This run uses the ASAP7 PDK with modified .lib files. The gates' delay, capacitance and power values were changed, so the results differ from those of the original ASAP7. The other PDK files (.lef, .gds, wire RC) are unchanged.

--- src/rtl/result_reader_pkg.sv ---
// Shared definitions for the result_reader bus master: FSM state encoding,
// SRAM select bit and the BCD result word type.
package result_reader_pkg;

    typedef enum logic [2:0] {
        ST_IDLE = 3'd0,
        ST_REQ  = 3'd1,
        ST_ADDR = 3'd2,
        ST_READ = 3'd3,
        ST_CAPT = 3'd4,
        ST_OUT  = 3'd5,
        ST_FIN  = 3'd6
    } state_t;

    // Address bit 0 low selects SRAM; high would select the EPROM.
    localparam logic SRAM_SEL = 1'b0;

    localparam int IDX_W  = 21;
    localparam int ADDR_W = IDX_W + 1;

    typedef logic [15:0] result_word_t;

endpackage

--- src/rtl/result_reader_bcd_nibble_check.sv ---
// Combinational BCD validity check: flags a 16-bit word holding any nibble above 9.
module bcd_nibble_check
    import result_reader_pkg::*;
(
    input  result_word_t word_i,
    output logic         invalid_o
);

    logic [3:0] nib_bad;

    for (genvar gi = 0; gi < 4; gi++) begin : g_nib
        assign nib_bad[gi] = (word_i[gi*4 +: 4] > 4'd9);
    end

    assign invalid_o = |nib_bad;

endmodule

--- src/rtl/result_reader.sv ---
// Reads BCD result words from SRAM over the shared bus and streams them out on a
// valid/ready port. Optional BCD checker enabled by RESULT_READER_BCD_CHECK_EN.
module result_reader
    import result_reader_pkg::*;
#(
    parameter int RD_LAT = 1,
    parameter int CNT_W  = 8
) (
    input  logic              clk,
    input  logic              rst,
    input  logic              start,
    input  logic [IDX_W-1:0]  base_idx,
    input  logic [CNT_W-1:0]  count,
    output logic              bus_req,
    input  logic              bus_gnt,
    output logic [ADDR_W-1:0] addr_bus,
    input  logic [15:0]       data_bus,
    output logic              rd,
    output logic [15:0]       out_data,
    output logic              out_valid,
    input  logic              out_ready,
    output logic              busy,
`ifdef RESULT_READER_BCD_CHECK_EN
    output logic              done,
    output logic              bcd_err
`else
    output logic              done
`endif
);

    localparam logic [1:0]       LAT_LAST = 2'(RD_LAT - 1);
    localparam logic [CNT_W-1:0] CNT_ONE  = CNT_W'(1);

    state_t            state_q, state_d;
    logic [IDX_W-1:0]  idx_q, idx_d;
    logic [CNT_W-1:0]  rem_q, rem_d;
    logic [1:0]        lat_q, lat_d;
    logic [ADDR_W-1:0] addr_q, addr_d;
    result_word_t      out_data_q, out_data_d;
    logic              bus_req_q, bus_req_d;
    logic              rd_q, rd_d;
    logic              out_valid_q, out_valid_d;
    logic              busy_q, busy_d;
    logic              done_q, done_d;

    always_comb begin
        state_d     = state_q;
        idx_d       = idx_q;
        rem_d       = rem_q;
        lat_d       = lat_q;
        out_data_d  = out_data_q;
        out_valid_d = out_valid_q;
        busy_d      = busy_q;

        case (state_q)
            ST_IDLE: begin
                if (start) begin
                    idx_d   = base_idx;
                    rem_d   = count;
                    busy_d  = 1'b1;
                    state_d = (count == '0) ? ST_FIN : ST_REQ;
                end
            end
            ST_REQ: begin
                if (bus_gnt) begin
                    state_d = ST_ADDR;
                end
            end
            ST_ADDR: begin
                lat_d   = '0;
                state_d = bus_gnt ? ST_READ : ST_REQ;
            end
            ST_READ: begin
                if (!bus_gnt) begin
                    state_d = ST_REQ;
                end else if (lat_q == LAT_LAST) begin
                    state_d = ST_CAPT;
                end else begin
                    lat_d = lat_q + 2'd1;
                end
            end
            ST_CAPT: begin
                // A grant lost right at capture still abandons the word; idx is untouched.
                if (!bus_gnt) begin
                    state_d = ST_REQ;
                end else begin
                    out_data_d  = data_bus;
                    out_valid_d = 1'b1;
                    state_d     = ST_OUT;
                end
            end
            ST_OUT: begin
                if (out_ready) begin
                    out_valid_d = 1'b0;
                    idx_d       = idx_q + 1'b1;
                    rem_d       = rem_q - CNT_ONE;
                    state_d     = (rem_q == CNT_ONE) ? ST_FIN : ST_ADDR;
                end
            end
            ST_FIN: begin
                busy_d  = 1'b0;
                state_d = ST_IDLE;
            end
            default: begin
                state_d = ST_IDLE;
            end
        endcase

        // Outputs are decoded from the next state so they leave the block registered.
        bus_req_d = state_d inside {ST_REQ, ST_ADDR, ST_READ, ST_CAPT, ST_OUT};
        rd_d      = (state_d == ST_READ);
        done_d    = (state_d == ST_FIN);
        addr_d    = (state_d == ST_ADDR) ? {idx_d, SRAM_SEL} : addr_q;
    end

    always_ff @(posedge clk) begin
        if (rst) begin
            state_q     <= ST_IDLE;
            idx_q       <= '0;
            rem_q       <= '0;
            lat_q       <= '0;
            addr_q      <= '0;
            out_data_q  <= '0;
            bus_req_q   <= 1'b0;
            rd_q        <= 1'b0;
            out_valid_q <= 1'b0;
            busy_q      <= 1'b0;
            done_q      <= 1'b0;
        end else begin
            state_q     <= state_d;
            idx_q       <= idx_d;
            rem_q       <= rem_d;
            lat_q       <= lat_d;
            addr_q      <= addr_d;
            out_data_q  <= out_data_d;
            bus_req_q   <= bus_req_d;
            rd_q        <= rd_d;
            out_valid_q <= out_valid_d;
            busy_q      <= busy_d;
            done_q      <= done_d;
        end
    end

    assign bus_req   = bus_req_q;
    assign addr_bus  = addr_q;
    assign rd        = rd_q;
    assign out_data  = out_data_q;
    assign out_valid = out_valid_q;
    assign busy      = busy_q;
    assign done      = done_q;

`ifdef RESULT_READER_BCD_CHECK_EN
    logic bcd_err_q, bcd_err_d;
    logic word_bad;

    bcd_nibble_check u_bcd_check (
        .word_i    (data_bus),
        .invalid_o (word_bad)
    );

    always_comb begin
        bcd_err_d = bcd_err_q;
        if (state_q == ST_IDLE && start) begin
            bcd_err_d = 1'b0;
        end else if (state_q == ST_CAPT && bus_gnt && word_bad) begin
            bcd_err_d = 1'b1;
        end
    end

    always_ff @(posedge clk) begin
        if (rst) begin
            bcd_err_q <= 1'b0;
        end else begin
            bcd_err_q <= bcd_err_d;
        end
    end

    assign bcd_err = bcd_err_q;
`endif

endmodule

--- config.mk ---
export PLATFORM = asap7
export DESIGN_NAME = result_reader
export DESIGN_NICKNAME = d
export VERILOG_FILES = /design/src/rtl/result_reader_pkg.sv /design/src/rtl/result_reader_bcd_nibble_check.sv /design/src/rtl/result_reader.sv
export SDC_FILE = /design/constraint.sdc
export NUM_CORES = 1
export LEC_CHECK = 0
export BC_NLDM_LIB_FILES = /design/modified/asap7sc7p5t_AO_RVT_FF_nldm_211120.lib /design/modified/asap7sc7p5t_INVBUF_RVT_FF_nldm_220122.lib /design/modified/asap7sc7p5t_OA_RVT_FF_nldm_211120.lib /design/modified/asap7sc7p5t_SIMPLE_RVT_FF_nldm_211120.lib /design/modified/asap7sc7p5t_SEQ_RVT_FF_nldm_220123.lib
export BUFFER_PORTS_ARGS = -buffer_cell BUFx2_ASAP7_75t_R
export CAP_MARGIN = 20
export CORE_ASPECT_RATIO = 0.7
export CORE_MARGIN = 0.75
export CORE_UTILIZATION = 30
export CORNER = BC
export DETAILED_ROUTE_END_ITERATION = 10
export PLACE_DENSITY_LB_ADDON = 0.05
export SLEW_MARGIN = 30
export SYNTH_ARGS = -nofsm -noshare
export SYNTH_HDL_FRONTEND = slang
export SYNTH_HIERARCHICAL = 1
export SYNTH_MINIMUM_KEEP_SIZE = 0
export SYNTH_SLANG_ARGS = --single-unit
--- constraint.sdc ---
# times in ps, capacitances in fF
create_clock -name clk -period 480 [get_ports clk]
set_clock_uncertainty 5 [all_clocks]
set_input_delay 24 -clock clk [delete_from_list [all_inputs] [get_ports clk]]
set_output_delay 24 -clock clk [all_outputs]
set_load 1 [all_outputs]
--- asap7_excerpts/config.mk ---
# Excerpt of asap7/config.mk
# A value set with ?= is a default, which the design's own settings replace.
export DONT_USE_CELLS          = *x1p*_ASAP7* *xp*_ASAP7*
export DONT_USE_CELLS          += SDF* ICG*
export PLACE_DENSITY ?= 0.60
export MIN_ROUTING_LAYER       ?= M2
export MIN_CLK_ROUTING_LAYER   ?= M4
export MAX_ROUTING_LAYER       ?= M7
--- asap7_excerpts/tech.lef ---
# Excerpt of asap7/lef/asap7_tech_1x_201209.lef
LAYER M2
  TYPE ROUTING ;
  DIRECTION HORIZONTAL ;
  WIDTH 0.018 ;
  PITCH 0.045 0.036 ;
END M2
LAYER M3
  TYPE ROUTING ;
  DIRECTION VERTICAL ;
  PITCH 0.036 ;
  WIDTH 0.018 ;
END M3
LAYER M4
  TYPE ROUTING ;
  DIRECTION HORIZONTAL ;
  PITCH 0.048 ;
  WIDTH 0.024 ;
END M4
LAYER M5
  TYPE ROUTING ;
  DIRECTION VERTICAL ;
  PITCH 0.048 ;
  WIDTH 0.024 ;
END M5
LAYER M6
  TYPE ROUTING ;
  DIRECTION HORIZONTAL ;
  PITCH 0.064 ;
  WIDTH 0.032 ;
END M6
LAYER M7
  TYPE ROUTING ;
  DIRECTION VERTICAL ;
  PITCH 0.064 ;
  WIDTH 0.032 ;
  TYPE ROUTING ;
  DIRECTION VERTICAL ;
END M7
# Excerpt of asap7/lef/asap7sc7p5t_28_R_1x_220121a.lef
SITE asap7sc7p5t
  CLASS CORE ;
  SIZE 0.054 BY 0.270 ;
END asap7sc7p5t
--- asap7_excerpts/setRC.tcl ---
# Excerpt of asap7/setRC.tcl
# Resistance in kohm and capacitance in fF, per um of wire. Final timing uses extracted values instead.
set_layer_rc -layer M2 -resistance 4.62311E-02 -capacitance 1.84542E-01
set_layer_rc -layer M3 -resistance 3.63251E-02 -capacitance 1.53955E-01
set_layer_rc -layer M4 -resistance 2.03083E-02 -capacitance 1.89434E-01
set_layer_rc -layer M5 -resistance 1.93005E-02 -capacitance 1.71593E-01
set_layer_rc -layer M6 -resistance 1.18619E-02 -capacitance 1.76146E-01
set_layer_rc -layer M7 -resistance 1.25311E-02 -capacitance 1.47030E-01
set_wire_rc -signal -resistance 3.23151E-02 -capacitance 1.73323E-01
set_wire_rc -clock -resistance 5.13971E-02 -capacitance 1.44549E-01
--- asap7_excerpts/modified/cells.lib ---
/* modified .lib: these are not the original PDK's values */
/* Excerpt of the modified library that the flow read. Cells: for some kinds of gate, the type with
   the most instances after synthesis of run 1. Some cells of the worst setup path after layout of
   run 1 are included. Some of that path's arcs have their delay table, with only the index points
   near the path's slews and loads. Where several tables fit an arc's edges, the slowest sets its
   delay; tables that set no delay on this path are left out. Further tables are examples, with
   their first few index points only. All files have the units and conditions of the first.
   Everything else is left out. */
/* /design/modified/asap7sc7p5t_AO_RVT_FF_nldm_211120.lib (modified) */
library (asap7sc7p5t_AO_RVT_FF_nldm_211120) {
  delay_model : table_lookup;
  capacitive_load_unit (1,ff);
  leakage_power_unit : "1pW";
  time_unit : "1ps";
  voltage_unit : "1V";
  nom_voltage : 0.77;
  lu_table_template (delay_template_7x7_x1) {
    variable_1 : input_net_transition;
    variable_2 : total_output_net_capacitance;
  }
  power_lut_template (power_template_7x7_x1) {
    variable_1 : input_transition_time;
    variable_2 : total_output_net_capacitance;
  }
  cell (AOI211x1_ASAP7_75t_R) {
    area : 0.17496;
    leakage_power () {
      value : 31.6207;
    }
    pin (Y) {
      direction : output;
      function : "(!A1 * !B * !C) + (!A2 * !B * !C)";
      max_capacitance : 46.08;
      timing () {
        related_pin : "A2";
        timing_sense : negative_unate;
        timing_type : combinational;
        cell_fall (delay_template_7x7_x1) {
          index_1 ("80, 160, 320");
          index_2 ("0.72, 1.44");
          values ( \
            "18.728, 22.2719", \
            "24.771, 29.1871", \
            "33.6203, 39.2092" \
          );
        }
      }
      internal_power () {
        related_pin : "C";
        when : "(!A1 * !A2 * !B)";
        rise_power (power_template_7x7_x1) {
          index_1 ("5, 10, 20");
          index_2 ("0.72, 1.44, 2.88");
          values ( \
            "0.285523, 0.290501, 0.294986", \
            "0.279154, 0.282535, 0.287157", \
            "0.277876, 0.279372, 0.284642" \
          );
        }
      }
    }
    pin (A1) {
      direction : input;
      capacitance : 1.03482;
    }
    pin (A2) {
      direction : input;
      capacitance : 1.12661;
    }
    pin (B) {
      direction : input;
      capacitance : 1.10183;
    }
    pin (C) {
      direction : input;
      capacitance : 1.19744;
    }
  }
}
/* /design/modified/asap7sc7p5t_INVBUF_RVT_FF_nldm_220122.lib (modified) */
library (asap7sc7p5t_INVBUF_RVT_FF_nldm_211120) {
  lu_table_template (delay_template_7x7_x1) {
    variable_1 : input_net_transition;
    variable_2 : total_output_net_capacitance;
  }
  power_lut_template (power_template_7x7_x1) {
    variable_1 : input_transition_time;
    variable_2 : total_output_net_capacitance;
  }
  cell (BUFx2_ASAP7_75t_R) {
    area : 0.0729;
    leakage_power () {
      value : 46.0987;
    }
    pin (Y) {
      direction : output;
      function : "A";
      max_capacitance : 92.16;
      timing () {
        related_pin : "A";
        timing_sense : positive_unate;
        timing_type : combinational;
        cell_rise (delay_template_7x7_x1) {
          index_1 ("5, 10");
          index_2 ("1.44, 2.88, 5.76");
          values ( \
            "10.5231, 12.4196, 15.7825", \
            "11.7875, 13.6792, 17.0441" \
          );
        }
      }
    }
    pin (A) {
      direction : input;
      capacitance : 0.773236;
    }
  }
  cell (INVx1_ASAP7_75t_R) {
    area : 0.04374;
    leakage_power () {
      value : 31.9639;
    }
    pin (Y) {
      direction : output;
      function : "!A";
      max_capacitance : 46.08;
      internal_power () {
        related_pin : "A";
        rise_power (power_template_7x7_x1) {
          index_1 ("5, 10");
          index_2 ("0.72, 1.44, 2.88");
          values ( \
            "0.154553, 0.159175, 0.162968", \
            "0.148808, 0.15159, 0.154405" \
          );
        }
      }
    }
    pin (A) {
      direction : input;
      capacitance : 0.923017;
    }
  }
  cell (INVx2_ASAP7_75t_R) {
    area : 0.05832;
    pin (Y) {
      direction : output;
      function : "!A";
      max_capacitance : 92.16;
      timing () {
        related_pin : "A";
        timing_sense : negative_unate;
        timing_type : combinational;
        cell_fall (delay_template_7x7_x1) {
          index_1 ("10, 20, 40");
          index_2 ("2.88, 5.76, 11.52");
          values ( \
            "8.54729, 12.3838, 19.8626", \
            "10.9287, 15.7076, 23.3214", \
            "14.0169, 20.3978, 29.9528" \
          );
        }
      }
    }
    pin (A) {
      direction : input;
      capacitance : 1.78261;
    }
  }
}
/* /design/modified/asap7sc7p5t_OA_RVT_FF_nldm_211120.lib (modified) */
library (asap7sc7p5t_OA_RVT_FF_nldm_211120) {
  lu_table_template (delay_template_7x7_x1) {
    variable_1 : input_net_transition;
    variable_2 : total_output_net_capacitance;
  }
  cell (OA211x2_ASAP7_75t_R) {
    area : 0.11664;
    leakage_power () {
      value : 53.8363;
    }
    pin (Y) {
      direction : output;
      function : "(A1 * B * C) + (A2 * B * C)";
      max_capacitance : 92.16;
    }
    pin (A1) {
      direction : input;
      capacitance : 0.546578;
    }
    pin (A2) {
      direction : input;
      capacitance : 0.576123;
    }
    pin (B) {
      direction : input;
      capacitance : 0.441387;
    }
    pin (C) {
      direction : input;
      capacitance : 0.451734;
    }
  }
  cell (OA21x2_ASAP7_75t_R) {
    area : 0.10206;
    pin (Y) {
      direction : output;
      function : "(A1 * B) + (A2 * B)";
      max_capacitance : 92.16;
      timing () {
        related_pin : "B";
        timing_sense : positive_unate;
        timing_type : combinational;
        when : "(A1 * A2)";
        cell_fall (delay_template_7x7_x1) {
          index_1 ("40, 80, 160");
          index_2 ("1.44, 2.88");
          values ( \
            "13.2705, 14.6043", \
            "17.1431, 18.5821", \
            "22.4578, 24.0646" \
          );
        }
      }
    }
    pin (A1) {
      direction : input;
      capacitance : 0.624541;
    }
    pin (A2) {
      direction : input;
      capacitance : 0.654975;
    }
    pin (B) {
      direction : input;
      capacitance : 0.642684;
    }
  }
}
/* /design/modified/asap7sc7p5t_SIMPLE_RVT_FF_nldm_211120.lib (modified) */
library (asap7sc7p5t_SIMPLE_RVT_FF_nldm_250407) {
  lu_table_template (delay_template_7x7) {
    variable_1 : input_net_transition;
    variable_2 : total_output_net_capacitance;
  }
  cell (AND2x2_ASAP7_75t_R) {
    area : 0.08748;
    cell_leakage_power : 64.8865;
    leakage_power () {
      value : 64.8865;
    }
    pin (Y) {
      direction : output;
      function : "(A * B)";
      max_capacitance : 92.16;
    }
    pin (A) {
      direction : input;
      capacitance : 0.723875;
    }
    pin (B) {
      direction : input;
      capacitance : 0.738574;
    }
  }
  cell (AND3x2_ASAP7_75t_R) {
    area : 0.10206;
    pin (Y) {
      direction : output;
      function : "(A * B * C)";
      max_capacitance : 92.16;
      timing () {
        related_pin : "A";
        timing_sense : positive_unate;
        timing_type : combinational;
        cell_fall (delay_template_7x7) {
          index_1 ("10, 20, 40");
          index_2 ("23.04, 46.08, 92.16");
          values ( \
            "37.4097, 62.5848, 112.905", \
            "40.2215, 65.4287, 115.719", \
            "44.3729, 69.5493, 119.842" \
          );
        }
      }
    }
    pin (A) {
      direction : input;
      capacitance : 0.837281;
    }
    pin (B) {
      direction : input;
      capacitance : 0.783789;
    }
    pin (C) {
      direction : input;
      capacitance : 0.826263;
    }
  }
  cell (NAND2x1_ASAP7_75t_R) {
    area : 0.08748;
    cell_leakage_power : 60.6089;
    leakage_power () {
      value : 60.6089;
    }
    pin (Y) {
      direction : output;
      function : "(!A) + (!B)";
      max_capacitance : 46.08;
      timing () {
        related_pin : "A";
        timing_sense : negative_unate;
        timing_type : combinational;
        cell_rise (delay_template_7x7) {
          index_1 ("5, 10, 20");
          index_2 ("0.72, 1.44, 2.88");
          values ( \
            "5.73866, 7.22033, 10.1005", \
            "6.95155, 8.44207, 11.3418", \
            "9.09778, 10.8713, 13.8854" \
          );
        }
      }
    }
    pin (A) {
      direction : input;
      capacitance : 1.17609;
    }
    pin (B) {
      direction : input;
      capacitance : 1.1778;
    }
  }
  cell (NOR2x1_ASAP7_75t_R) {
    area : 0.08748;
    cell_leakage_power : 23.8539;
    leakage_power () {
      value : 23.8539;
    }
    pin (Y) {
      direction : output;
      function : "(!A * !B)";
      max_capacitance : 46.08;
      timing () {
        related_pin : "B";
        timing_sense : negative_unate;
        timing_type : combinational;
        cell_rise (delay_template_7x7) {
          index_1 ("10, 20");
          index_2 ("23.04, 46.08");
          values ( \
            "64.9064, 123.721", \
            "68.128, 126.977" \
          );
        }
      }
    }
    pin (A) {
      direction : input;
      capacitance : 1.41627;
    }
    pin (B) {
      direction : input;
      capacitance : 1.43545;
    }
  }
  cell (OR3x1_ASAP7_75t_R) {
    area : 0.08748;
    cell_leakage_power : 66.9822;
    leakage_power () {
      value : 66.9822;
    }
    pin (Y) {
      direction : output;
      function : "(A) + (B) + (C)";
      max_capacitance : 46.08;
    }
    pin (A) {
      direction : input;
      capacitance : 0.738675;
    }
    pin (B) {
      direction : input;
      capacitance : 0.692901;
    }
    pin (C) {
      direction : input;
      capacitance : 0.730283;
    }
  }
  cell (OR3x2_ASAP7_75t_R) {
    area : 0.10206;
    pin (Y) {
      direction : output;
      function : "(A) + (B) + (C)";
      max_capacitance : 92.16;
      timing () {
        related_pin : "C";
        timing_sense : positive_unate;
        timing_type : combinational;
        cell_fall (delay_template_7x7) {
          index_1 ("5, 10");
          index_2 ("2.88, 5.76");
          values ( \
            "24.0698, 28.2196", \
            "24.8531, 29.0019" \
          );
        }
      }
    }
    pin (A) {
      direction : input;
      capacitance : 0.739665;
    }
    pin (B) {
      direction : input;
      capacitance : 0.692841;
    }
    pin (C) {
      direction : input;
      capacitance : 0.727051;
    }
  }
  cell (TIELOx1_ASAP7_75t_R) {
    area : 0.04374;
    cell_leakage_power : 1.07552;
    leakage_power () {
      value : 1.07552;
    }
    pin (L) {
      direction : output;
      function : "0";
    }
  }
  cell (XNOR2x2_ASAP7_75t_R) {
    area : 0.16038;
    cell_leakage_power : 72.5516;
    leakage_power () {
      value : 72.5516;
    }
    pin (Y) {
      direction : output;
      function : "(A * B) + (!A * !B)";
      max_capacitance : 92.16;
      timing () {
        related_pin : "A";
        timing_sense : non_unate;
        timing_type : combinational;
        cell_rise (delay_template_7x7) {
          index_1 ("5, 10");
          index_2 ("1.44, 2.88, 5.76");
          values ( \
            "12.0265, 13.3416, 15.7026", \
            "12.6966, 14.0148, 16.3735" \
          );
        }
      }
    }
    pin (A) {
      direction : input;
      capacitance : 1.49349;
    }
    pin (B) {
      direction : input;
      capacitance : 1.39979;
    }
  }
}
/* /design/modified/asap7sc7p5t_SEQ_RVT_FF_nldm_220123.lib (modified) */
library (asap7sc7p5t_SEQ_RVT_FF_nldm_220123) {
  lu_table_template (delay_template_7x7) {
    variable_1 : input_net_transition;
    variable_2 : total_output_net_capacitance;
  }
  power_lut_template (passive_power_template_7x1) {
    variable_1 : input_transition_time;
  }
  cell (DFFHQNx1_ASAP7_75t_R) {
    area : 0.2916;
    leakage_power () {
      value : 76.856;
    }
    pin (QN) {
      direction : output;
      function : "IQN";
      max_capacitance : 46.08;
      timing () {
        related_pin : "CLK";
        timing_sense : non_unate;
        timing_type : rising_edge;
        cell_rise (delay_template_7x7) {
          index_1 ("10, 20, 40");
          index_2 ("2.88, 5.76, 11.52");
          values ( \
            "29.5284, 35.6502, 46.3511", \
            "31.2694, 37.3785, 48.0697", \
            "33.7551, 39.8635, 50.5545" \
          );
        }
      }
    }
    pin (CLK) {
      direction : input;
      capacitance : 0.51157;
      internal_power () {
        when : "(!D * !QN)";
        fall_power (passive_power_template_7x1) {
          index_1 ("5, 10, 20");
          values ( \
            "0.948919, 0.94126, 0.934443" \
          );
        }
      }
    }
    pin (D) {
      direction : input;
      capacitance : 0.608923;
    }
    ff (IQN,IQNN) {
      clocked_on : "CLK";
      next_state : "!D";
    }
  }
}
# results with the modified .lib
# Word-level counts from Yosys, hierarchy flattened
# Index checks and enable logic that the tools add are counted.
[word_totals]
elab_cells = 69
in_bits = 50
output_inout_bits = 43
register_bits = 76
[classes]
muxes = 24
eq_ne = 18
n_reduce_logical = 13
addsub = 3
[ops]
columns = ["cell", "count"]
rows = [
  ["21-bit two-way mux", 2],
  ["21-bit case mux with 2 select lines", 1],
  ["3-bit two-way mux", 8],
  ["21-bit by 1-bit adder with 21-bit output, second input constant", 1],
  ["3-bit == test, second input constant", 6],
  ["3-bit case mux with 6 select lines", 1],
  ["8-bit two-way mux", 2],
  ["8-bit case mux with 2 select lines", 1],
  ["3-bit by 2-bit == test with 1-bit output, second input constant", 4],
  ["2-bit inequality test, second input constant", 5],
  ["3-bit AND reduction", 3],
  ["8-bit by 1-bit == test with 1-bit output, second input constant", 1],
  ["8-bit zero test", 1],
  ["2-bit nonzero test", 4],
  ["8-bit by 1-bit subtractor with 8-bit output, second input constant", 1],
  ["3-bit by 1-bit == test with 1-bit output, second input constant", 2],
  ["2-bit two-way mux", 3],
  ["5-bit nonzero test", 1],
  ["1-bit case mux with 2 select lines", 2],
  ["2-bit case mux with 2 select lines", 1],
  ["2-bit AND reduction", 2],
  ["3-bit zero test", 1],
  ["1-bit two-way mux", 3],
  ["2-bit by 1-bit adder with 2-bit output, second input constant", 1],
  ["2-bit zero test", 1],
]

# Depth between registers and ports, before layout
# Gate-level depths: netlist of run 1.
[depth]
depth_word = 6
ltp_mapped = 8
depth_no_buf = 6

# Worst setup path before layout of run 1
# OpenSTA, ideal clock, no wires.
[synth_timing]
path_type = "reg-to-reg"
from = "register state_q[0]"
to = "register addr_q[14] (netlist: addr_bus[14])"
t_arrival_ps = 162.6
path_buffers = 2
required_ps = 465.1
setup_ps = 9.9
synth_period_minus_slack_ps = 177.5
stages_incl_launch_ff = 9
setup_slack_ps = 302.5
cell_sequence = "DFFHQNx1 > INVx4 > OR4x1 > BUFx2 > NAND2x1 > OR4x1 > BUFx3 > AND2x2 > AOI211x1"
[synth_via]
elab_chain_len = 4
elab_cells_between_ends = 14
classes_between = "6 x eq/ne; 7 x mux; 1 x reduce/logical"
[synth_lines]
columns = ["element", "line", "text"]
rows = [
  ["start, declared", "result_reader.sv:34", "state_t state_q, state_d;"],
  ["start signal, assigned", "result_reader.sv:130", "state_q <= state_d;"],
  ["3-bit two-way mux", "result_reader.sv:76", "end else if (lat_q == LAT_LAST) begin"],
  ["3-bit two-way mux", "result_reader.sv:74", "if (!bus_gnt) begin"],
  ["3-bit case mux with 6 select lines", "result_reader.sv:55", "case (state_q)"],
  ["3-bit by 2-bit == test with 1-bit output", "result_reader.sv:113", "addr_d = (state_d == ST_ADDR) ? {idx_d, SRAM_SEL} : addr_q;"],
  ["end signal, assigned", "result_reader.sv:134", "addr_q <= addr_d;"],
  ["end, declared", "result_reader.sv:38", "logic [ADDR_W-1:0] addr_q, addr_d;"],
]
# Parallel ways exist; a longest one is shown, timed or not.
# A chain may end at the register's enable or synchronous reset.

# Worst setup path after layout of run 1
[layout_timing]
from = "register state_q[2]"
to = "register addr_q[14] (netlist: addr_bus[14])"
# Same word-level chain as after synthesis.

# Use of the excerpt's cells after synthesis of run 1
[synth_cells_by_type]
columns = ["cell_type", "count", "total_area_um2"]
rows = [
  ["DFFHQNx1", 76, 22.162],
  ["INVx1", 76, 3.324],
  ["NOR2x1", 35, 3.062],
  ["AND2x2", 34, 2.974],
  ["NAND2x1", 32, 2.799],
  ["OA211x2", 25, 2.916],
  ["AOI211x1", 22, 3.849],
  ["BUFx2", 18, 1.312],
  ["OR3x1", 16, 1.400],
  ["OA21x2", 15, 1.531],
  ["OR3x2", 2, 0.204],
  ["INVx2", 2, 0.117],
  ["XNOR2x2", 1, 0.160],
  ["AND3x2", 1, 0.102],
  ["TIELOx1", 1, 0.044],
  ["other types (22)", 127, 13.866],
  ["total", 483, 59.822],
]

# Worst setup path after layout of run 1, arc by arc
# With extracted wires. A load is pins plus wire; the timer also models wire resistance, so a delay can differ from the table's value at that load.
[layout_path_start]
path_type = "reg-to-reg"
launch_clk_at_ps = 40.8
[layout_path_arcs]
columns = ["cell_type", "pins", "edges", "wire_delay_in_ps", "input_slew_ps", "load_cap_fF", "cell_delay_ps", "out_arrival_ps"]
rows = [
  ["DFFHQNx1", "CLK -> QN", "rise -> rise", 0.0, 15.5, 8.44, 41.3, 82.2],
  ["INVx2", "A -> Y", "rise -> fall", 0.4, 39.8, 5.57, 19.7, 102.2],
  ["AND3x2", "A -> Y", "fall -> fall", 0.3, 25.7, 35.79, 49.6, 152.1],
  ["OA21x2", "B -> Y", "fall -> fall", 3.0, 96.8, 1.66, 18.5, 173.5],
  ["OR3x2", "C -> Y", "fall -> fall", 0.1, 6.1, 4.42, 26.3, 199.9],
  ["NOR2x1", "B -> Y", "fall -> rise", 0.4, 16.4, 26.27, 71.6, 271.9],
  ["AOI211x1", "A2 -> Y", "rise -> fall", 7.1, 165.7, 0.72, 25.1, 304.1],
]
[layout_capture]
t_arrival_ps = 304.2
required_ps = 512.0
setup_slack_ps = 207.8

# results with the modified .lib
==> run metrics, run 1 <==
run status finished clean; post-route design area approximately 72 sq um; CTS tree done; Synth area leaders DFFHQNx1_ASAP7_75t_R (37%), AOI211x1_ASAP7_75t_R (6.4%), INVx1_ASAP7_75t_R (5.6%); setup repair after global routing missed its margin false; antenna-violating nets left 0; Worst Setup Slack post-DPL a little over 200 ps; summed instance area of the synthesized netlist around 60 sq um; length of routed wiring on M2 ~640 um; mean area per synthesized cell between 0.1 and 0.15 sq um; detailed-routed wire length on M4 roughly 87 um; synthesis warning total 32; initial core utilization between 30% and 40%; layout net count between 600 and 700; iteration-0 DRC count of the detailed router 85; clock-pin slew on the worst setup and hold paths 16 ps; clock share of power a little under a third; Period minus WS final between 200 and 300 ps; startpoint of the most critical register-to-register path state_q[2]; Num CTS Buffers 9; Max Buffers Root-to-Sink 2; first-pass GRT wire length between 2 and 2.5 mm; DR pass1 iterations 4; final standard cell count with taps included and fillers excluded about 690; htree depth 3; PnR Total Power approximately 700 uW; pin count of the biggest net entering global routing 35; via count of the first global-routing pass roughly 4600; Required @ worst endpoint around 510 ps; weighted congestion reported at the end of routability-driven placement 0.533; cell taking the most area after synthesis DFFHQNx1_ASAP7_75t_R; setup violation total in the final timing report 0; I/O pins 93; antenna diode count 0; Fmax between 3000 and 4000 MHz; Critical R2R Capture addr_bus[14]; Endpoint, Worst Hold idx_q[10]; overall die area between 200 and 250 sq um; data arrival time of the critical path 304 ps; final count of pins violating max slew 0; M3 WL post-DR just over 600 um; actual slew at the worst max-slew pin between 150 and 200 ps; syn nets around 530; average wire per standard cell around 2 um; worst slew slack as a fraction of its limit slightly below 50%; max-cap check violation count 0; Sw Share between 20% and 30%; x dimension of the die between 15 and 20 um; switching power of the nets 175 uW; overall overflow remaining after global route 0; total negative setup slack 0 ps; Crit. Startpoint state_q[2]; Power per Cell Area 9700 nW/um^2; layout cell share with drive strength beyond 1 between 30% and 40%; Post-route DRC 0; ys async rst share 0%; number of buffers and inverters on the critical path 1; Distinct cells, synth 37; peak fanout along the critical path 32; reg2reg setup slack between 200 and 250 ps; CP endpoint kind flop; port bufs 91; post-route worst setup slack around 210 ps; Clock Sink Count 76; Clock Tree Root BUFx4_ASAP7_75t_R; Post-DP Area around 67 sq um; number of placement rows between 40 and 50; internal power contribution 521 uW; share of the synthesized area in the top cell type around 37%; die height 13.3 um; half-perimeter wire length after placement 970 um; combinational share of power a little under a fifth; cell depth of the worst min-delay path 4; total global routing track utilization under 10%; maximum vdd ir drop between 2000 and 2500 uV; Flop pwr share 50.6%; gate count of the mapped netlist a little under 500; cell type group with the largest total delay on the critical path simple AND/OR/NAND/NOR gates; clock latency at the later pin of the worst-skew pair 41 ps; length in cells of the worst reg-to-reg path 6; Period Utilization, post-route 56.7%; leakage power total between 20 and 30 nW; sequential share of the synthesized area a little under two fifths; Hold Fails Final Rpt 0; start-to-end type of the worst setup path flop to flop; drt total wl about 1.4 mm; post-detailed-route via-to-cell ratio between 6 and 7; Yosys reg bits 76; Critical Path Max Stage Delay 72 ps; Worst Setup Start Kind flop; smallest hold slack approximately 1.5 ps; core occupancy in the finished layout between 30 and 40%; Cells after DPL around 630; Vias 4794; worst min path class primary input to flop; Core Area just under 200 sq um; Slowest cell on crit path NOR2x1_ASAP7_75t_R; primary flip-flop cell chosen by synthesis mapping DFFHQNx1_ASAP7_75t_R; growth of design area from synthesis to finish 20.0%; series of cell instances along the critical path INVx2 -> AND3x2 -> OA21x2 -> OR3x2 -> NOR2x1 -> AOI211x1; critical hold path startpoint base_idx[10]
## logic make-up after synthesis
group           after synthesis  synth area share [%]
xor+xnor                      1                 0.268
other cells                   1                0.0731
compound gates              124                  25.9
simple gates                173                  26.8
flops                        76                  37.0
buf+inv                     108                  9.90
## how the worst max path moves through the flow
stage / depth (start not counted) / end / slack (ps)
after floorplan: 8 / addr_bus[14] / 303
after global placement: 6 / addr_bus[13] / 205
after detailed placement: 6 / addr_bus[21] / 203
after CTS: 6 / addr_bus[2] / 205
after global routing: 6 / addr_bus[13] / 191
final: 6 / addr_bus[14] / 208
## repair_timing
action	4_1_cts	5_1_grt
hold endpoints to repair	29	1
setup buffers	0	0
resized for setup	0	0
setup endpoints to repair	0	0
hold buffers	41	1
## power groups by stage
stage               combinational (mW)  sequential (mW)  clock, mW
floorplan                       0.0983            0.360          0
detailed placement               0.122            0.363          0
finish                           0.131            0.352      0.213
CTS                              0.132            0.352      0.218
global route                     0.137            0.353      0.223
global placement                 0.122            0.363          0
## state kept, by name, indices dropped and copies added, names as in the netlist
signal and cells:
rem_q 8, busy 1, state_q 3, bus_req 1, done 1, lat_q 2, out_valid 1, idx_q 21
addr_bus 21, out_data 16, rd 1
## cell usage after synthesis (5+ instances only)
master                count
NAND2x1_ASAP7_75t_R      32
AND4x1_ASAP7_75t_R        6
OA211x2_ASAP7_75t_R      25
AND3x1_ASAP7_75t_R       14
OR5x1_ASAP7_75t_R         8
OA21x2_ASAP7_75t_R       15
OR4x1_ASAP7_75t_R        15
AND2x2_ASAP7_75t_R       34
AO32x1_ASAP7_75t_R        9
AO21x1_ASAP7_75t_R       16
BUFx2_ASAP7_75t_R        18
NOR2x1_ASAP7_75t_R       35
BUFx3_ASAP7_75t_R         9
AOI211x1_ASAP7_75t_R     22
AOI22x1_ASAP7_75t_R       5
OAI21x1_ASAP7_75t_R       7
AOI21x1_ASAP7_75t_R      16
INVx1_ASAP7_75t_R        76
OR3x1_ASAP7_75t_R        16
AO221x1_ASAP7_75t_R       5
DFFHQNx1_ASAP7_75t_R     76
## layout by cell type, fill, tap and decap left out, types with 2 or more instances in the layout
cell and count:
BUFx2_ASAP7_75t_R 133, INVx1_ASAP7_75t_R 76, DFFHQNx1_ASAP7_75t_R 76, NOR2x1_ASAP7_75t_R 35, AND2x2_ASAP7_75t_R 34, NAND2x1_ASAP7_75t_R 32, OA211x2_ASAP7_75t_R 25, AOI211x1_ASAP7_75t_R 22
AOI21x1_ASAP7_75t_R 16, AO21x1_ASAP7_75t_R 16, OR3x1_ASAP7_75t_R 16, OA21x2_ASAP7_75t_R 15, OR4x1_ASAP7_75t_R 15, AND3x1_ASAP7_75t_R 14, AO32x1_ASAP7_75t_R 9, BUFx4_ASAP7_75t_R 9
OR5x1_ASAP7_75t_R 8, OAI21x1_ASAP7_75t_R 7, AND4x1_ASAP7_75t_R 6, AO221x1_ASAP7_75t_R 5, AOI22x1_ASAP7_75t_R 5, AND5x1_ASAP7_75t_R 4, OR2x2_ASAP7_75t_R 3, INVx2_ASAP7_75t_R 2
OR3x2_ASAP7_75t_R 2, BUFx4f_ASAP7_75t_R 2, INVx3_ASAP7_75t_R 2, BUFx3_ASAP7_75t_R 2
## tightest hold or removal path: stages
cell,delay [ps]
BUFx2_ASAP7_75t_R,9
AO21x1_ASAP7_75t_R,10
AOI21x1_ASAP7_75t_R,5
NOR2x1_ASAP7_75t_R,6
## per-layer routing
metal	up-vias	GRT usage (%)	part of all wire [%]
M6	0	0	0
M2	2605	17.2	46
M7	-	0	0
M1	1899	-	-
M3	222	12.4	44
M5	0	2.16	3.3
M4	68	2.36	6.3
## area by class of cell
| cell class | instances | area, sq um |
|---|---|---|
| clock inverters | 2 | 0.146 |
| tie cells | 1 | 0.0437 |
| clock buffers | 14 | 1.82 |
| inverters | 79 | 3.53 |
| flip-flops and latches | 76 | 22.2 |
| fillers | 1027 | 124 |
| well taps | 86 | 2.51 |
| multi-input cells | 298 | 31.7 |
| repair buffers | 135 | 9.87 |
Note: power is estimated with default switching activity, not from simulation.
==> run 2: changes to the inputs <==
==> constraint.sdc (replaced) <==
# times in ps, capacitances in fF
create_clock -name clk -period 260 [get_ports clk]
set_clock_uncertainty 5 [all_clocks]
set_input_delay 13 -clock clk [delete_from_list [all_inputs] [get_ports clk]]
set_output_delay 13 -clock clk [all_outputs]
set_load 1 [all_outputs]
# results with the modified .lib
==> run 2 against run 1 <==
Final area grew 7.1%; critical endpoint unchanged; fmax grew 24%; clock power grew 100%.
==> run metrics, run 2 (synthesized netlist as in run 1, its figures left out) <==
clock latency at the later pin of the worst-skew pair 42 ps (was 41 ps); run status finished clean (unchanged); clock-pin slew on the worst setup and hold paths 18 ps (was 16 ps); Vias 4923 (was 4794); Num CTS Buffers 9 (unchanged); core occupancy in the finished layout 39.3% (was 36.7%); overall overflow remaining after global route 0 (unchanged); total negative setup slack 0 ps (unchanged); Fmax 4550 MHz (was 3670 MHz); final count of pins violating max slew 0 (unchanged); CP endpoint kind flop (unchanged); Critical Path Max Stage Delay 42 ps (was 72 ps); worst min path class primary input to flop (unchanged); total global routing track utilization 7.19% (was 6.94%); Post-route DRC 0 (unchanged); CTS tree done (unchanged); Worst Setup Start Kind flop (unchanged); iteration-0 DRC count of the detailed router 61 (was 85); weighted congestion reported at the end of routability-driven placement 0.537 (was 0.533); Hold Fails Final Rpt 0 (unchanged); peak fanout along the critical path 15 (was 32); series of cell instances along the critical path INVx2 -> AND3x2 -> BUFx6f -> OA21x2 -> OR4x1 -> BUFx3 -> AND2x2 -> AOI211x1 (was INVx2 -> AND3x2 -> OA21x2 -> OR3x2 -> NOR2x1 -> AOI211x1); leakage power total 27.8 nW (was 25.6 nW); die height 13.3 um (unchanged); first-pass GRT wire length 2.28 mm (was 2.18 mm); max-cap check violation count 0 (unchanged); Required @ worst endpoint 288 ps (was 512 ps); number of placement rows 43 (unchanged); antenna-violating nets left 0 (unchanged); I/O pins 93 (unchanged); M3 WL post-DR 664 um (was 604 um); via count of the first global-routing pass 4864 (was 4556); data arrival time of the critical path 247 ps (was 304 ps); htree depth 3 (unchanged); commonest non-fill, non-tap cells in the layout BUFx2_ASAP7_75t_R (189), INVx1_ASAP7_75t_R (76), DFFHQNx1_ASAP7_75t_R (76), NOR2x1_ASAP7_75t_R (35), AND2x2_ASAP7_75t_R (34) (was BUFx2_ASAP7_75t_R (133), INVx1_ASAP7_75t_R (76), DFFHQNx1_ASAP7_75t_R (76), NOR2x1_ASAP7_75t_R (35), AND2x2_ASAP7_75t_R (34)); Period Utilization, post-route 84.5% (was 56.7%); post-detailed-route via-to-cell ratio 6.51 (was 6.94); setup violation total in the final timing report 0 (unchanged); x dimension of the die 18.4 um (unchanged); most common library cell in the layout ignoring fill and taps BUFx2_ASAP7_75t_R (unchanged); maximum vdd ir drop 6260 uV (was 2170 uV); pin count of the biggest net entering global routing 34 (was 35); Core Area 196 sq um (unchanged); average wire per standard cell 1.88 um (was 1.99 um); port bufs 91 (unchanged); length of routed wiring on M2 642 um (was 639 um); # Post-CTS Setup Buffers 0 (unchanged); Slowest cell on crit path DFFHQNx1_ASAP7_75t_R (was NOR2x1_ASAP7_75t_R); growth of design area from synthesis to finish 28.5% (was 20.0%); antenna diode count 0 (unchanged); DR pass1 iterations 4 (unchanged); Max Buffers Root-to-Sink 2 (unchanged); fill count 1083 (was 1027); drt total wl 1.42 mm (was 1.38 mm); layout net count 715 (was 650); half-perimeter wire length after placement 1.02 mm (was 970 um); layout cell share with drive strength beyond 1 45.4% (was 39.5%); initial core utilization 30.6% (unchanged); PnR Total Power 1.34 mW (was 696 uW); overall die area 245 sq um (unchanged); Clock Sink Count 76 (unchanged); detailed-routed wire length on M4 71 um (was 87 um); Power per Cell Area 17400 nW/um^2 (was 9700 nW/um^2); Clock Tree Root BUFx4_ASAP7_75t_R (unchanged); setup repair after global routing missed its margin false (unchanged); worst slew slack as a fraction of its limit 70.9% (was 48.1%); start-to-end type of the worst setup path flop to flop (unchanged); Period minus WS final 220 ps (was 272 ps); actual slew at the worst max-slew pin 93.0 ps (was 166 ps)
[run 2: changes by cell type in the layout (fill, tap and decap cells not counted), sizes merged]
cell / delta
BUF: +63
INV: +2
[run 2: cell type report]
class	count	area (sq um)	share of cell area [%]
Tie cell	1	0.0437	0.0569
Multi-Input combinational cell	298	31.7	41.2
Sequential cell	76	22.2	28.8
Clock inverter	4	0.365	0.474
Timing Repair Buffer	200	14.8	19.2
Inverter	79	3.53	4.59
Tap cell	86	2.51	3.26
Clock buffer	12	1.79	2.33
[run 2: final timing paths]
kind	start	endpoint	slack, ps	depth (start not counted)
max	state_q[2]	addr_bus[14]	40	8
min	out_ready	out_valid	2	4
max reg2reg	state_q[2]	addr_bus[14]	40	8
min reg2reg	out_valid	out_valid	27	2
[run 2: timing repair]
item,4_1_cts,5_1_grt
resized for setup,0,0
endpoints found under the hold margin,69,1
hold buffers,97,1
[run 2: report_power, final]
part | switching [mW] | internal, mW | total, mW
Sequential | 0.0306 | 0.618 | 0.649
Combinational | 0.123 | 0.139 | 0.262
Clock | 0.194 | 0.233 | 0.427
Total | 0.348 | 0.990 | 1.34
[run 2: stage by stage]
step                area [sq um]  worst slack, ps  cells  hold slack (ps)
floorplan                   59.8             82.5    483             9.81
global placement            67.6             49.8    642             23.1
detailed placement          67.6             45.3    642             23.1
CTS                         76.8             43.2    755            0.537
global route                76.9             32.8    756            0.408
finish                      76.9             40.4    756             2.05
[run 2: worst max-delay path: cells and delay by family, from the launching register on]
kind,cells,cell delay [ps]
buffers and inverters,3,58
AO/OA/AOI/OAI,2,17
flip-flops,1,42
AND/OR/NAND/NOR,3,79
[run 2: metal layers]
layer,global-route usage [%],share of wire [%],vias up
M1,-,-,2029
M2,17.1,45,2612
M3,13.7,47,216
M4,2.20,5.0,66
M5,2.05,3.0,0
M6,0,0,0
M7,0,0,-
